`src/rtl/jk_op_sequencer.sv`:
```
// Drives j/k of a downstream jk_trigger for a requested number of clock edges,
// tracks the expected q and flags a disagreement with the fed-back q at the end.
module jk_op_sequencer #(
    parameter int CNT_W = 4
) (
    input  logic             clk,
    input  logic             rst_n,
    input  logic             start,
    input  logic [1:0]       op,
    input  logic [CNT_W-1:0] count,
    input  logic             q_in,
    output logic             j,
    output logic             k,
    output logic             busy,
    output logic             done,
    output logic             q_exp,
    output logic             mismatch
);

    typedef enum logic [1:0] {
        IDLE  = 2'd0,
        DRIVE = 2'd1,
        CHECK = 2'd2
    } state_t;

    state_t           state, state_nx;
    logic [1:0]       op_r, op_nx;
    logic [CNT_W-1:0] remaining, remaining_nx;
    logic             j_nx, k_nx, busy_nx, done_nx, q_exp_nx, mismatch_nx;

    always_comb begin
        state_nx     = state;
        op_nx        = op_r;
        remaining_nx = remaining;
        j_nx         = j;
        k_nx         = k;
        busy_nx      = busy;
        done_nx      = 1'b0;
        q_exp_nx     = q_exp;
        mismatch_nx  = mismatch;

        case (state)
            IDLE: begin
                j_nx    = 1'b0;
                k_nx    = 1'b0;
                busy_nx = 1'b0;
                if (start) begin
                    mismatch_nx = 1'b0;
                    q_exp_nx    = q_in;
                    if (count != '0) begin
                        op_nx        = op;
                        remaining_nx = count;
                        j_nx         = op[1];
                        k_nx         = op[0];
                        busy_nx      = 1'b1;
                        state_nx     = DRIVE;
                    end else begin
                        // Zero-length request completes immediately without touching j/k.
                        done_nx = 1'b1;
                    end
                end
            end

            DRIVE: begin
                case (op_r)
                    2'b01:   q_exp_nx = 1'b0;
                    2'b10:   q_exp_nx = 1'b1;
                    2'b11:   q_exp_nx = ~q_exp;
                    default: q_exp_nx = q_exp;
                endcase
                if (remaining != '0) begin
                    remaining_nx = remaining - 1'b1;
                end
                if (remaining <= 1) begin
                    j_nx     = 1'b0;
                    k_nx     = 1'b0;
                    state_nx = CHECK;
                end
            end

            CHECK: begin
                mismatch_nx = (q_in != q_exp);
                done_nx     = 1'b1;
                busy_nx     = 1'b0;
                state_nx    = IDLE;
            end

            default: begin
                j_nx     = 1'b0;
                k_nx     = 1'b0;
                busy_nx  = 1'b0;
                state_nx = IDLE;
            end
        endcase
    end

    always_ff @(posedge clk) begin
        if (!rst_n) begin
            state     <= IDLE;
            op_r      <= 2'b00;
            remaining <= '0;
            j         <= 1'b0;
            k         <= 1'b0;
            busy      <= 1'b0;
            done      <= 1'b0;
            q_exp     <= 1'b0;
            mismatch  <= 1'b0;
        end else begin
            state     <= state_nx;
            op_r      <= op_nx;
            remaining <= remaining_nx;
            j         <= j_nx;
            k         <= k_nx;
            busy      <= busy_nx;
            done      <= done_nx;
            q_exp     <= q_exp_nx;
            mismatch  <= mismatch_nx;
        end
    end

endmodule
```
`config.mk`:
```
export PLATFORM = ihp-sg13g2
export DESIGN_NAME = jk_op_sequencer
export DESIGN_NICKNAME = d
export VERILOG_FILES = /design/src/rtl/jk_op_sequencer.sv
export SDC_FILE = /design/constraint.sdc
export NUM_CORES = 1
export LEC_CHECK = 0
export BUFFER_PORTS_ARGS = -buffer_cell sg13g2_buf_4
export CAP_MARGIN = 20
export CORE_MARGIN = 24
export CORE_UTILIZATION = 28
export CTS_CLUSTER_DIAMETER = 120
export CTS_CLUSTER_SIZE = 6
export DETAILED_ROUTE_END_ITERATION = 10
export PLACE_DENSITY_LB_ADDON = 0.12
export SYNTH_ARGS = -nofsm -noshare
export SYNTH_HDL_FRONTEND = slang
export SYNTH_SLANG_ARGS = --single-unit
```
`constraint.sdc`:
```
create_clock -name clk -period 1 [get_ports clk]
set_input_delay 0.2 -clock clk [delete_from_list [all_inputs] [get_ports clk]]
set_output_delay 0.2 -clock clk [all_outputs]
set_load 0.005 [all_outputs]
```
Yosys cells after proc, flatten, opt, wreduce, memory -nomap -nowiden
Cells that the tools add are included.
Storage, ports and cells
  output and inout port bits: 6
  RAM bits: 0
  logic and storage cells: 61
  latch bits: 0
  memories kept: 0
  register bits after elaboration: 14
  bits in read-only memories: 0
  input port bits: 10
Operators by class
  reductions and logical operators: 11
  multiply operators: 0
  muxes and demuxes: 26
  shifts and indexed selects: 0
  divide/modulo/power cells: 0
  add/sub/neg operators: 1
  equal/unequal tests: 11
  $lt $le $gt $ge: 1
  bitwise logic cells: 2
Operator list (count)
  $mux W4: 3
  $mux W1: 11
  $pmux W1 S3: 3
  $reduce_and A3 Y1: 3
  $ne A2 B2 Y1 const B: 4
  $pmux W1 S2: 4
  $pmux W4 S2: 1
  $reduce_bool A4 Y1: 2
  $eq A2 B2 Y1 const B: 3
  $mux W2: 3
  $eq A2 B1 Y1 const B: 2
  $le A4 B1 Y1 const B: 1
  $ne A4 B1 Y1 const B: 1
  $pmux W2 S2: 1
  $reduce_and A2 Y1: 2
  $reduce_and A4 Y1: 1
  $reduce_bool A2 Y1: 2
  $sub A4 B1 Y4 const B: 1
  $logic_not A2 Y1: 1
  $not A1 Y1: 2
  $ne A1 B1 Y1: 1

Logic depth before layout (Yosys ltp)
Gate-level depths: netlist of the first run.
  depth in word-level cells: 4
  depth in mapped cells: 5
  gate-level depth less buffers: 4

Least setup slack after synthesis of the first run
No wires, ideal clock.
  kind: register -> register
  start: register state[1]
  end: register remaining[0]
  required time: 862 ps
  cell stages (with the launch flop): 5
  setup slack: 83 ps
  arrival time: 779 ps
  period minus slack after synthesis: 917 ps
  buffers on the path: 0
  cells stage by stage: dfrbpq_1 -> nand2b_2 -> nor3_2 -> o21ai_1 -> a221oi_1
Between the ends
  longest elaborated chain between the ends: 3
Ends and longest elaborated chain
  from (decl): RTL line 26  | state_t state, state_nx;
  from (signal assigned): RTL line 109  | state <= state_nx;
  $eq A2 B1 Y1 / $logic_not A2 Y1 (equally long branches): RTL line 42  | case (state)
  $ne A2 B2 Y1 (no source line) / $reduce_bool A2 Y1 (equally long branches)
  $reduce_and A4 Y1 (no source line)
  to (signal assigned): RTL line 111  | remaining <= remaining_nx;
  to (decl): RTL line 28  | logic [CNT_W-1:0] remaining, remaining_nx;
Several ways; a longest one is shown, not always the timed one.
A chain may end at the register's enable or synchronous reset.

Worst setup path in the final report of the first run
Same ends and word-level chain as after synthesis.

==> run_results.csv, run 1 <==
group,metric,value,unit
clock_tree,cts-root-buf,"buf_4",
routing,dr.pass1.iters,4,
routing,wl_per_cell,21.7,um
setup_path,crit_path_start,"state[1]$_SDFFE_PN0P_",
timing,period_share,93.0,%
setup_path,rr_startpoint,"state[1]$_SDFFE_PN0P_",
floorplanning,ios,16,
timing,fin_ws,69.8,ps
synthesis,ys_warn_count,1,
floorplanning,start_util,29.4,%
timing,report.final.hold_viol_count,0,
layout,finish.utilization,40.8,%
floorplanning,die_w,119,um
pwr,powerDensity,678,nW/um2
grt,antenna_found_initial,0,
grt,grt_pass1_vias,791,
grt,grt.overflow.total,0,
routing,viasPerCell,5.46,
routing,first_iter_violations,42,
synthesis,yosysSeqAreaShare,48.6,%
floorplanning,die_area,14200,um2
synthesis,yosysTopAreaCell,"dfrbpq_1",
grt,grt_start_max_net_pins,9,
layout,fill_cells,319,
routing,routed_wl,3040,um
pwr,clockPowerShare,16.8,%
clock_tree,cts_tree,"built",
setup_path,path_class,"reg -> reg",
floorplanning,taps,0,
setup_path,path_max_fanout,5,
clock_tree,clk_pin_slew,50,ps
setup_path,cp-end-kind,"register",
layout,regArea,689,um2
routing,metal2Wirelength,1440,um
synthesis,yosysMostFrequentCell,"dfrbpq_1",
synthesis,synth.area.top_cells,"dfrbpq_1 49%, a21oi_1 5.8%, o21ai_1 5.8%",
layout,multi_input_area,677,um2
timing,fin_crit,930,ps
placed_design,place.gp.congestion,0.498,
synthesis,netlist_instances,87,
pwr,p_int,1.07,mW
synthesis,ys_seq_elements,14,
setup_path,r2r_cells,6,
clock_tree,hold_buffers,0,
clock_tree,clock_path_buffers,2,
synthesis,yosys-top-cells-count,"14 x dfrbpq_1, 10 x nand2_1, 9 x a21oi_1, 9 x o21ai_1, 6 x nor2_1",
layout,synthToLayoutAreaGrowth,38.7,%
layout,drive_gt1_share,23.6,%
placed_design,pre_cts_ws,-28.9,ps
placed_design,dp_hpwl,2340,um
synthesis,synth_flop_cell,"dfrbpq_1",
pwr,switching_power,261,uW
setup_path,slowest_stage,"dfrbpq_2",
layout,num_antenna_cells,0,
routing,drtAntennaViolNets,0,
setup_path,arrival,970,ps
grt,grt_use_total,3.10,%
synthesis,synth_area,1410,um2
setup_path,crit_end,"remaining[0]$_SDFFE_PN0P_",
setup_path,critPathLaunchType,"register",
routing,dr_wl_metal4,110,um
synthesis,synth_top_area_share,48.6,%
setup_path,path_cells,"nand2b_2 > buf_2 > buf_4 > buf_4 > a21oi_1 > a221oi_1",
floorplanning,die_y,119,um
clock_tree,insertion_delay,180,ps
timing,finalSetupViolCount,0,
timing,drv_slew,0,
floorplanning,rows,18,
floorplanning,core,4800,um2
routing,vias,764,
routing,drc,0,
pwr,irDropWorstVdd,3910,uV
routing,wl_metal3,1490,um
status,status,"finished, final reports clean",
timing,max_freq,1.08,GHz
setup_path,crit_required,1040,ps
pwr,leakage,183,nW
grt,grt_pass1_wl,4700,um
synthesis,synth_cell_types,27,
setup_path,critical-path-max-stage-delay,220,ps
timing,slew_headroom,90.7,%
clock_tree,htreeDepth,1,
clock_tree,numCtsBuffers,3,
pwr,seq_power_share,63.9,%
layout,fin_nets,152,
setup_path,rrSetupSlack,70,ps
timing,drv_fanout,0,
job,cap_violations,0,
setup_path,cpMostUsedCell,"buf_4",
timing,worstMarginPinSlew,233,ps
synthesis,avgSynthCellArea,16.2,um2
clock_tree,cts_num_sinks,14,
timing,fin_skew,1.33,ps
pwr,comb_power_share,19.3,%
setup_path,r2r-end,"remaining[0]$_SDFFE_PN0P_",
placed_design,port_buffers,15,
pwr,swShare,19.6,%
hold_path,hp-class,"in -> reg",
## kinds of logic (layout without fill, tap and decap cells)
logic type / after synthesis / count (layout) / synth area share, %
xor+xnor: 1 / 1 / 1.03
flops: 14 / 14 / 48.6
simple gates: 38 / 38 / 26.4
other cells: 1 / 14 / 0.514
compound gates: 26 / 26 / 19.1
buf+inv: 7 / 47 / 4.37
## registers in the layout, indices dropped and copies added, names as in the netlist
name,cells
done,1
k,1
state,2
busy,1
remaining,4
j,1
mismatch,1
q_exp,1
op_r,2
## what timing repair did
| item | CTS | global route |
|---|---|---|
| resized for setup | 0 | 6 |
| setup endpoints to repair | 2 | 9 |
| setup buffers | 3 | 4 |
| pin swaps | 1 | 1 |
## power groups by stage
stage               clock network [mW]  registers, mW  logic [mW]
finish                           0.223          0.848       0.256
global route                     0.265          0.852       0.284
CTS                              0.243          0.843       0.243
detailed placement                   0          0.854       0.234
global placement                     0          0.854       0.234
floorplan                            0          0.848       0.138
## worst min-delay path by stage
stage / slack (ps) / endpoint / start / cells after the start
floorplan: 280 / op_r[0]$_SDFFE_PN0P_ / op_r[0]$_SDFFE_PN0P_ / 2
global placement: 290 / k$_SDFFE_PN0P_ / k$_SDFFE_PN0P_ / 2
detailed placement: 290 / op_r[0]$_SDFFE_PN0P_ / op_r[0]$_SDFFE_PN0P_ / 2
CTS: 190 / op_r[1]$_SDFFE_PN0P_ / op[1] / 3
global route: 190 / op_r[1]$_SDFFE_PN0P_ / op[1] / 3
finish: 200 / op_r[1]$_SDFFE_PN0P_ / op[1] / 3
## area by class of cell
class                   count  share of cell area, %
multi-input cells          65                   34.6
inverters                   4                   1.11
flip-flops and latches     14                   35.2
tie cells                  14                   5.19
repair buffers             40                   21.7
clock buffers               3                   2.22
## per-layer routing
layer | up-vias | GRT usage, % | share of wire [%]
Metal5 | - | 0 | 0
Metal4 | 0 | 0 | 3.6
Metal3 | 14 | 5.31 | 49
Metal2 | 334 | 7.31 | 47
Metal1 | 416 | - | -
## cells in the final DEF, fill, tap and decap left out
cell	instances
a221oi_1	4
and2_1	3
o21ai_1	9
dfrbpq_2	2
buf_1	20
or4_1	1
nor2_2	1
buf_4	21
nor3_1	3
nand2b_2	3
xnor2_1	1
nor3_2	1
nor4_1	1
nor2b_2	1
a22oi_1	1
nand2_1	10
nor2_1	6
inv_1	4
tiehi	14
a21o_1	3
nor4_2	2
and3_1	1
nand2b_1	2
buf_2	2
a21oi_1	9
or3_1	1
dfrbpq_1	12
nand3b_1	2
## critical path, delay by kind of cell (launching register included)
kind,cells,cell delay (ps)
buffers and inverters,3,270
AND/OR/NAND/NOR,1,120
AO/OA/AOI/OAI,2,180
flip-flops,1,220
## through the flow
stage                     cells  hold WS [ps]  power (mW)  TNS, ps  area [um2]
final                       140           196        1.33        0        1960
after detailed placement    130           294        1.09    -55.8        1830
after global placement      130           293        1.09    -45.8        1830
after global routing        140           186        1.40    -14.9        1960
after CTS                   136           189        1.33        0        1900
after floorplan             100           277       0.986        0        1510
Power figures use the tool's default switching activity.
==> run 2: changes to the inputs <==
--- a/config.mk
+++ b/config.mk
@@ -13,6 +13,7 @@
 export CTS_CLUSTER_SIZE = 6
 export DETAILED_ROUTE_END_ITERATION = 10
 export PLACE_DENSITY_LB_ADDON = 0.12
+export SLEW_MARGIN = 20
 export SYNTH_ARGS = -nofsm -noshare
 export SYNTH_HDL_FRONTEND = slang
 export SYNTH_SLANG_ARGS = --single-unit
==> constraint.sdc (replaced) <==
create_clock -name clk -period 0.9 [get_ports clk]
set_input_delay 0.18 -clock clk [delete_from_list [all_inputs] [get_ports clk]]
set_output_delay 0.18 -clock clk [all_outputs]
set_load 0.005 [all_outputs]
==> run 2 against run 1 <==
Non-clock buffer count grew 5. Critical endpoint is now remaining[2]$_SDFFE_PN0P_. Setup slack got worse by 68 ps. Highest routed layer is now Metal5. Design area increased by 2.9%. Routed wire length is 1.3% higher. Final cell count increased by 4.3%.
==> run_results.csv, run 2 (synthesis gave the netlist of run 1 again) <==
group,metric,value,unit
floorplanning,taps,0,
setup_path,path_max_fanout,3,
layout,fin_cells,146,
routing,wl_per_cell,21.1,um
setup_path,r2r-end,"remaining[2]$_SDFFE_PN0P_",
layout,synthToLayoutAreaGrowth,42.7,%
clock_tree,numCtsBuffers,3,
setup_path,r2r_cells,5,
floorplanning,rows,18,
clock_tree,hold_buffers,0,
setup_path,crit_buf_inv,1,
timing,fin_crit,898,ps
clock_tree,cts_tree,"built",
pwr,p_int,1.20,mW
routing,viasPerCell,5.33,
floorplanning,die_y,119,um
pwr,irDropWorstVdd,9430,uV
layout,regArea,689,um2
setup_path,rrSetupSlack,2,ps
placed_design,placed_cells,136,
status,status,"finished, final reports clean",
hold_path,holdPathStages,2,
setup_path,critical-path-max-stage-delay,220,ps
setup_path,arrival,970,ps
floorplanning,start_util,29.4,%
layout,fill_cells,313,
timing,period_share,99.7,%
timing,worstMarginPinSlew,205,ps
layout,drive_gt1_share,27.4,%
routing,drc,0,
pwr,comb_power_share,20.3,%
clock_tree,htreeDepth,1,
setup_path,critPathLaunchType,"register",
routing,routed_wl,3080,um
placed_design,dp_hpwl,2460,um
floorplanning,die_area,14200,um2
setup_path,cp-end-kind,"register",
layout,final_cell_mix,"24 x buf_1, 18 x buf_4, 14 x tiehi",
setup_path,path_cells,"nor4_2 > buf_1 > nor2_2 > o21ai_1 > a21o_1",
routing,first_iter_violations,39,
placed_design,port_buffers,15,
placed_design,pre_cts_ws,-85.3,ps
grt,grt_use_total,3.15,%
grt,antenna_found_initial,0,
pwr,swShare,20.8,%
layout,multi_input_area,702,um2
timing,drv_slew,0,
timing,slew_headroom,91.8,%
routing,dr.pass1.iters,4,
setup_path,path_class,"reg -> reg",
timing,finalSetupViolCount,0,
timing,fin_skew,6.46,ps
layout,largest_register_ff_count,4,
timing,drv_fanout,0,
pwr,switching_power,317,uW
floorplanning,die_w,119,um
hold_path,hp-class,"in -> reg",
layout,final_common_cell,"buf_1",
layout,fin_nets,157,
grt,grt_pass1_vias,803,
placed_design,place.gp.congestion,0.496,
pwr,clockPowerShare,18.0,%
layout,top_register,"remaining",
clock_tree,insertion_delay,180,ps
setup_path,crit_family,"compound AO/OA/AOI/OAI gates",
layout,finish.utilization,42.0,%
clock_tree,clock_path_buffers,2,
hold_path,min_from,"rst_n",
routing,drtAntennaViolNets,0,
job,cap_violations,0,
clock_tree,cts_num_sinks,14,
setup_path,rr_startpoint,"remaining[0]$_SDFFE_PN0P_",
timing,rsz0062_at_grt,"true",
timing,report.final.hold_viol_count,0,
pwr,leakage,182,nW
timing,max_freq,1.11,GHz
timing,fin_ws,2.25,ps
layout,num_antenna_cells,0,
setup_path,slowest_stage,"dfrbpq_1",
routing,vias,778,
layout,reg_top3,"remaining: 4 flops, op_r: 2 flops, state: 2 flops",
clock_tree,cts-root-buf,"buf_4",
grt,grt_pass1_wl,4910,um
grt,grt_start_max_net_pins,9,
floorplanning,ios,16,
hold_path,hold_path_end,"mismatch$_SDFFE_PN0P_",
floorplanning,core,4800,um2
pwr,powerDensity,755,nW/um2
setup_path,crit_required,970,ps
grt,grt.overflow.total,0,
pwr,seq_power_share,61.7,%
clock_tree,clk_pin_slew,60,ps
run 2: worst register-to-register path: cells and delay by family (launching register included):
family	cells	stage delay (ps)
and+or+nand+nor	2	220
buffers and inverters	1	110
DFF	1	220
AOI/OAI and AO/OA	2	250
run 2: layer usage:
layer   wire [um]  vias up  global-route usage, %
Metal1          -      423                      -
Metal2       1610      337                   7.57
Metal3       1400       16                   5.29
Metal4         63        2                      0
Metal5          2        -                      0
run 2: worst max-delay path by stage:
stage,from,end,slack [ps],cells after the start
2_1_floorplan,state[1]$_SDFFE_PN0P_,remaining[2]$_SDFFE_PN0P_,9,5
3_3_place_gp,state[1]$_SDFFE_PN0P_,remaining[1]$_SDFFE_PN0P_,-110,5
3_5_place_dp,state[1]$_SDFFE_PN0P_,remaining[1]$_SDFFE_PN0P_,-90,5
4_1_cts,state[1]$_SDFFE_PN0P_,remaining[1]$_SDFFE_PN0P_,-5,5
5_1_grt,state[1]$_SDFFE_PN0P_,remaining[2]$_SDFFE_PN0P_,-70,5
6_report,remaining[0]$_SDFFE_PN0P_,remaining[2]$_SDFFE_PN0P_,2,5
run 2: area by class of cell:
cell class / instances / share of cell area [%]
Timing Repair Buffer: 45 / 22.3
Tie cell: 14 / 5.05
Clock buffer: 4 / 2.52
Sequential cell: 14 / 34.2
Inverter: 4 / 1.08
Multi-Input combinational cell: 65 / 34.9
run 2: what timing repair did:
item	in CTS	in global routing
setup buffers	5	1
pin swaps	5	7
endpoints found under the hold margin	0	0
gates resized for setup	5	9
endpoints found under the setup margin	7	11
run 2: stage by stage:
| stage | power (mW) | area, um2 | TNS [ps] | hold slack [ps] |
|---|---|---|---|---|
| after floorplan | 1.10 | 1510 | 0 | 265 |
| after detailed placement | 1.21 | 1860 | -384 | 300 |
| after global placement | 1.22 | 1860 | -347 | 296 |
| after global routing | 1.60 | 2010 | -282 | 166 |
| final | 1.52 | 2010 | 0 | 173 |
| after CTS | 1.51 | 1970 | -4.86 | 165 |
run 2: power by group through the flow:
stage | clock network, mW | logic [mW] | registers (mW)
global placement | 0 | 0.270 | 0.946
detailed placement | 0 | 0.267 | 0.947
CTS | 0.291 | 0.287 | 0.936
floorplan | 0 | 0.153 | 0.943
global route | 0.315 | 0.340 | 0.941
finish | 0.274 | 0.309 | 0.939
